`src/rtl/des_iter_sequencer.sv`:
```
// Sequencer for an iterated DES self-test: each step feeds X as data and key to a shared
// DES core, alternating encrypt/decrypt, then compares the final X against a reference.
module des_iter_sequencer #(
  parameter int ITERATIONS  = 16,
  parameter int DES_LATENCY = 0
) (
  input  logic        clk,
  input  logic        rst_n,
  input  logic        start,
  input  logic        abort,
  input  logic [63:0] seed,
  input  logic [63:0] expected,
  output logic [63:0] des_data,
  output logic [63:0] des_key,
  output logic        des_mode,
  input  logic [63:0] des_result,
  output logic        busy,
  output logic        done,
  output logic [63:0] result,
  output logic        pass,
  output logic [7:0]  step
);
  localparam int            CW        = (DES_LATENCY > 0) ? $clog2(DES_LATENCY + 1) : 1;
  localparam logic [CW-1:0] CNT_LAST  = CW'(DES_LATENCY);
  localparam logic [7:0]    STEP_LAST = 8'(ITERATIONS - 1);

  typedef enum logic [1:0] {IDLE, RUN, DONE} state_t;

  state_t        state, state_nx;
  logic [63:0]   x_reg, x_nx, result_nx;
  logic [7:0]    step_nx;
  logic [CW-1:0] cnt, cnt_nx;
  logic          pass_reg, pass_nx, match;

  assign match = (result == expected);

  always_comb begin
    state_nx  = state;
    x_nx      = x_reg;
    step_nx   = step;
    cnt_nx    = cnt;
    result_nx = result;
    pass_nx   = pass_reg;
    done      = 1'b0;
    case (state)
      IDLE: begin
        // abort outranks start: a coincident start is dropped
        if (!abort && start) begin
          x_nx     = seed;
          step_nx  = 8'd0;
          cnt_nx   = '0;
          pass_nx  = 1'b0;
          state_nx = RUN;
        end
      end
      RUN: begin
        if (abort) begin
          step_nx  = 8'd0;
          cnt_nx   = '0;
          state_nx = IDLE;
        end else if (cnt == CNT_LAST) begin
          x_nx   = des_result;
          cnt_nx = '0;
          if (step == STEP_LAST) begin
            result_nx = des_result;
            state_nx  = DONE;
          end else begin
            step_nx = step + 8'd1;
          end
        end else begin
          cnt_nx = cnt + CW'(1);
        end
      end
      DONE: begin
        state_nx = IDLE;
        if (abort) begin
          step_nx = 8'd0;
          cnt_nx  = '0;
        end else begin
          done    = 1'b1;
          pass_nx = match;
        end
      end
      default: state_nx = IDLE;
    endcase
  end

  always_ff @(posedge clk or negedge rst_n) begin
    if (!rst_n) begin
      state    <= IDLE;
      x_reg    <= '0;
      step     <= '0;
      cnt      <= '0;
      result   <= '0;
      pass_reg <= 1'b0;
    end else begin
      state    <= state_nx;
      x_reg    <= x_nx;
      step     <= step_nx;
      cnt      <= cnt_nx;
      result   <= result_nx;
      pass_reg <= pass_nx;
    end
  end

  assign des_data = x_reg;
  assign des_key  = x_reg;
  assign des_mode = step[0];
  assign busy     = (state != IDLE);
  // pass is live during the done cycle, then held from the register
  assign pass     = done ? match : pass_reg;

endmodule
```
`config.mk`:
```
export PLATFORM = asap7
export DESIGN_NAME = des_iter_sequencer
export DESIGN_NICKNAME = d
export VERILOG_FILES = /design/src/rtl/des_iter_sequencer.sv
export SDC_FILE = /design/constraint.sdc
export NUM_CORES = 1
export LEC_CHECK = 0
export BUFFER_PORTS_ARGS = -buffer_cell BUFx2_ASAP7_75t_R
export CAP_MARGIN = 10
export CORE_MARGIN = 0.75
export CORE_UTILIZATION = 45
export CORNER = BC
export DETAILED_ROUTE_END_ITERATION = 10
export GPL_TIMING_DRIVEN = 1
export PLACE_DENSITY = 0.79
export SYNTH_ARGS = -nofsm -noshare
export SYNTH_HDL_FRONTEND = slang
export SYNTH_SLANG_ARGS = --single-unit
```
`constraint.sdc`:
```
# times in ps, capacitances in fF
create_clock -name clk -period 215 [get_ports clk]
set_input_delay 53.75 -clock clk [delete_from_list [all_inputs] [get_ports clk]]
set_output_delay 53.75 -clock clk [all_outputs]
set_load 2 [all_outputs]
```
==> out/qor.yml <==
critical_path:
  worst-path-max-fanout: 2
  ff2ff_setup_slack_ps: -27
  cp_slowest_cell: "DFFASRHQNx1"
  critPathBufInv: 1
  arrival_ps: 249
  rr_startpoint: "step[2]"
  critPathLaunchType: "register"
  crit_path_max_incr_delay_ps: 49
  cp-end-kind: "primary output"
  path_class: "reg -> out"
  reg2regPathDepth: 8
  rr_endpoint: "result[20]"
  cp_data_required_time_ps: 161
  path_cells: "XOR2x2, AND4x1, AND5x1, AND4x1, AO21x1, BUFx3"
  critPathTopFamily: "simple AND/OR/NAND/NOR gates"
  path_common_cell: "AND4x1"
routing:
  drt_wl_total_um: 3770
  via_per_inst: 6.82
  drt_first_pass_iters: 4
  drc: 0
  dr_wl_m3_um: 1710
  final_antenna_net_count: 0
  m4_length_um: 586
  wl_m2_um: 1230
  wl_per_cell_um: 2.41
  num_vias: 10696
  drt_iter0_drc: 211
  highest_layer: "M5"
clocking:
  clk_path_buf_depth: 2
  clk_latency_ps: 64
  cts-root-buf: "BUFx4"
  clkSinkCount: 139
  cts_max_level: 4
  path_clk_slew_ps: 14
  cts_buffers: 17
  cts_tree: "built"
timing:
  finalSetupViolations: 74
  skew_ps: 5.70
  finalSetupTns_ps: -1644
  hold_viol: 0
  fin_crit_sh_pct: 141
  slew_headroom_pct: 69.8
  fin_ws_ps: -87.3
  fmax_mhz: 3310
  rsz0062_at_grt: "true"
  maxSlewViolCount: 0
  worstMarginPinSlew_ps: 96.6
  fin_crit_ps: 302
finish:
  antenna_cells: 0
  layout_commonest_cell: "BUFx2"
  syn2layout_area_growth_pct: 41.3
  drive_above_1_share_pct: 54.2
  fillers: 1379
  final_cell_mix: "BUFx2, INVx1, DFFASRHQNx1, TIEHIx1, AND3x1"
  fin_nets: 1632
global_routing:
  track_usage_pct: 14.1
  grt_pass1_vias: 9811
  grt_overflow: 0
  grt_pass1_wl_um: 5550
  grt_max_degree: 45
yosys:
  synth_area_per_cell_um2: 0.131
  ys_async_sr_fraction_pct: 100
  synth.area.top_cells: "DFFASRHQNx1, AND2x2, XOR2x2, BUFx2, OA21x2"
  syn_inst: 920
  yosys.cell_types.count: 28
  syn_area_um2: 121
  synth_top_area_share_pct: 43.7
  seq_area_frac_synth_pct: 43.7
  ys_warn_count: 1
  synth_seq_cells: 139
  yosys_most_used_dff: "DFFASRHQNx1"
  synth_area_leader_cell: "DFFASRHQNx1"
pwr:
  pwr-share-seq_pct: 31.8
  power_frac_clock_pct: 30.1
  powerDensity_mw_per_mm2: 18700
  max-vdd-ir-drop_uv: 7880
  p_int_mw: 2.09
  cellLeakagePower_nw: 107
  power_frac_comb_pct: 38.1
  switching_share_pct: 34.5
  p_switching_mw: 1.10
worst_hold_path:
  hold_path_class: "in -> async"
floorplan:
  die_x_um: 17.9
  core_area_um2: 264
  dieHeight_um: 17.9
  dieArea_um2: 319
  core.rowCount: 60
  start_util_pct: 45.6
  boundaryPins: 400
place:
  dp_slack_ps: -42.2
  place.gp.congestion: 0.617
  dp_hpwl_um: 2840
  port_buffers: 399
status:
  violations: "setup timing"
  status: "finished with violations"
job:
  maxCapViolCount: 0
final cells by class:
class	count	area, µm²	share of cell area (%)
tap	120	3.50	2.05
sequential	139	52.7	30.9
timing repair buffer	476	40.1	23.5
clock inverter	12	1.06	0.625
multi-input combinational	518	56.6	33.2
tie	139	6.08	3.57
clock buffer	20	3.75	2.20
timing repair inverter	1	0.146	0.0856
inverter	144	6.43	3.78
cell families after synthesis:
kind of cell,count (synthesis),synth area share [%]
buffers and inverters,262,12.6
AND/OR/NAND/NOR,307,22.7
XOR/XNOR,64,8.51
flip-flops,139,43.7
AO/OA/AOI/OAI,147,12.4
other,1,0.0363
routing by layer:
metal  up-vias  track usage [%]
M7           -                0
M6           0                0
M5           0             6.14
M4         243             5.92
M3        1088             26.6
M2        5604             31.1
M1        3761                -
cells in the mapped netlist, types with 3 or more instances:
master / instances
OA21x2: 65
AO31x2: 5
OA211x2: 3
BUFx3: 6
AND2x2: 130
OR3x1: 71
NAND2x1: 3
DFFASRHQNx1: 139
AND5x1: 4
BUFx2: 109
AND3x1: 73
NOR2x1: 4
XOR2x2: 64
OR4x1: 3
INVx1: 143
AO21x1: 67
AND4x1: 15
power by group through the flow:
stage / clock network, mW / registers (mW) / logic, mW
5_1_grt: 0.993 / 1.02 / 1.26
3_3_place_gp: 0 / 1.03 / 1.19
2_1_floorplan: 0 / 1.03 / 0.815
6_report: 0.962 / 1.01 / 1.21
4_1_cts: 0.962 / 1.02 / 1.21
3_5_place_dp: 0 / 1.03 / 1.19
worst max path at each step:
stage,end,startpoint,cells past startpoint
6_report,pass,result[39],6
5_1_grt,pass,result[2],6
4_1_cts,pass,result[2],6
3_5_place_dp,pass,expected[46],7
3_3_place_gp,pass,expected[46],7
2_1_floorplan,step[7],step[0],8
stage by stage:
step           cells  hold slack [ps]  utilization, %  total power, mW  instance area [µm²]
6_report        1569             8.40            64.5             3.19                  170
5_1_grt         1569             7.15            64.5             3.28                  170
4_1_cts         1566             10.8            64.2             3.18                  170
3_5_place_dp    1515             49.9            59.2             2.22                  156
3_3_place_gp    1515             48.8            59.2             2.21                  156
2_1_floorplan   1058             36.8               -             1.85                  127
timing repair:
action                     4_1_cts  5_1_grt
setup endpoints to repair       76      128
hold buffers                     1        0
hold endpoints to repair         2        0
cloned                          10        0
pin swaps                       56       27
gates resized for setup        124       14
setup buffers                    8        4
Note: power is estimated with default switching activity, not from simulation.
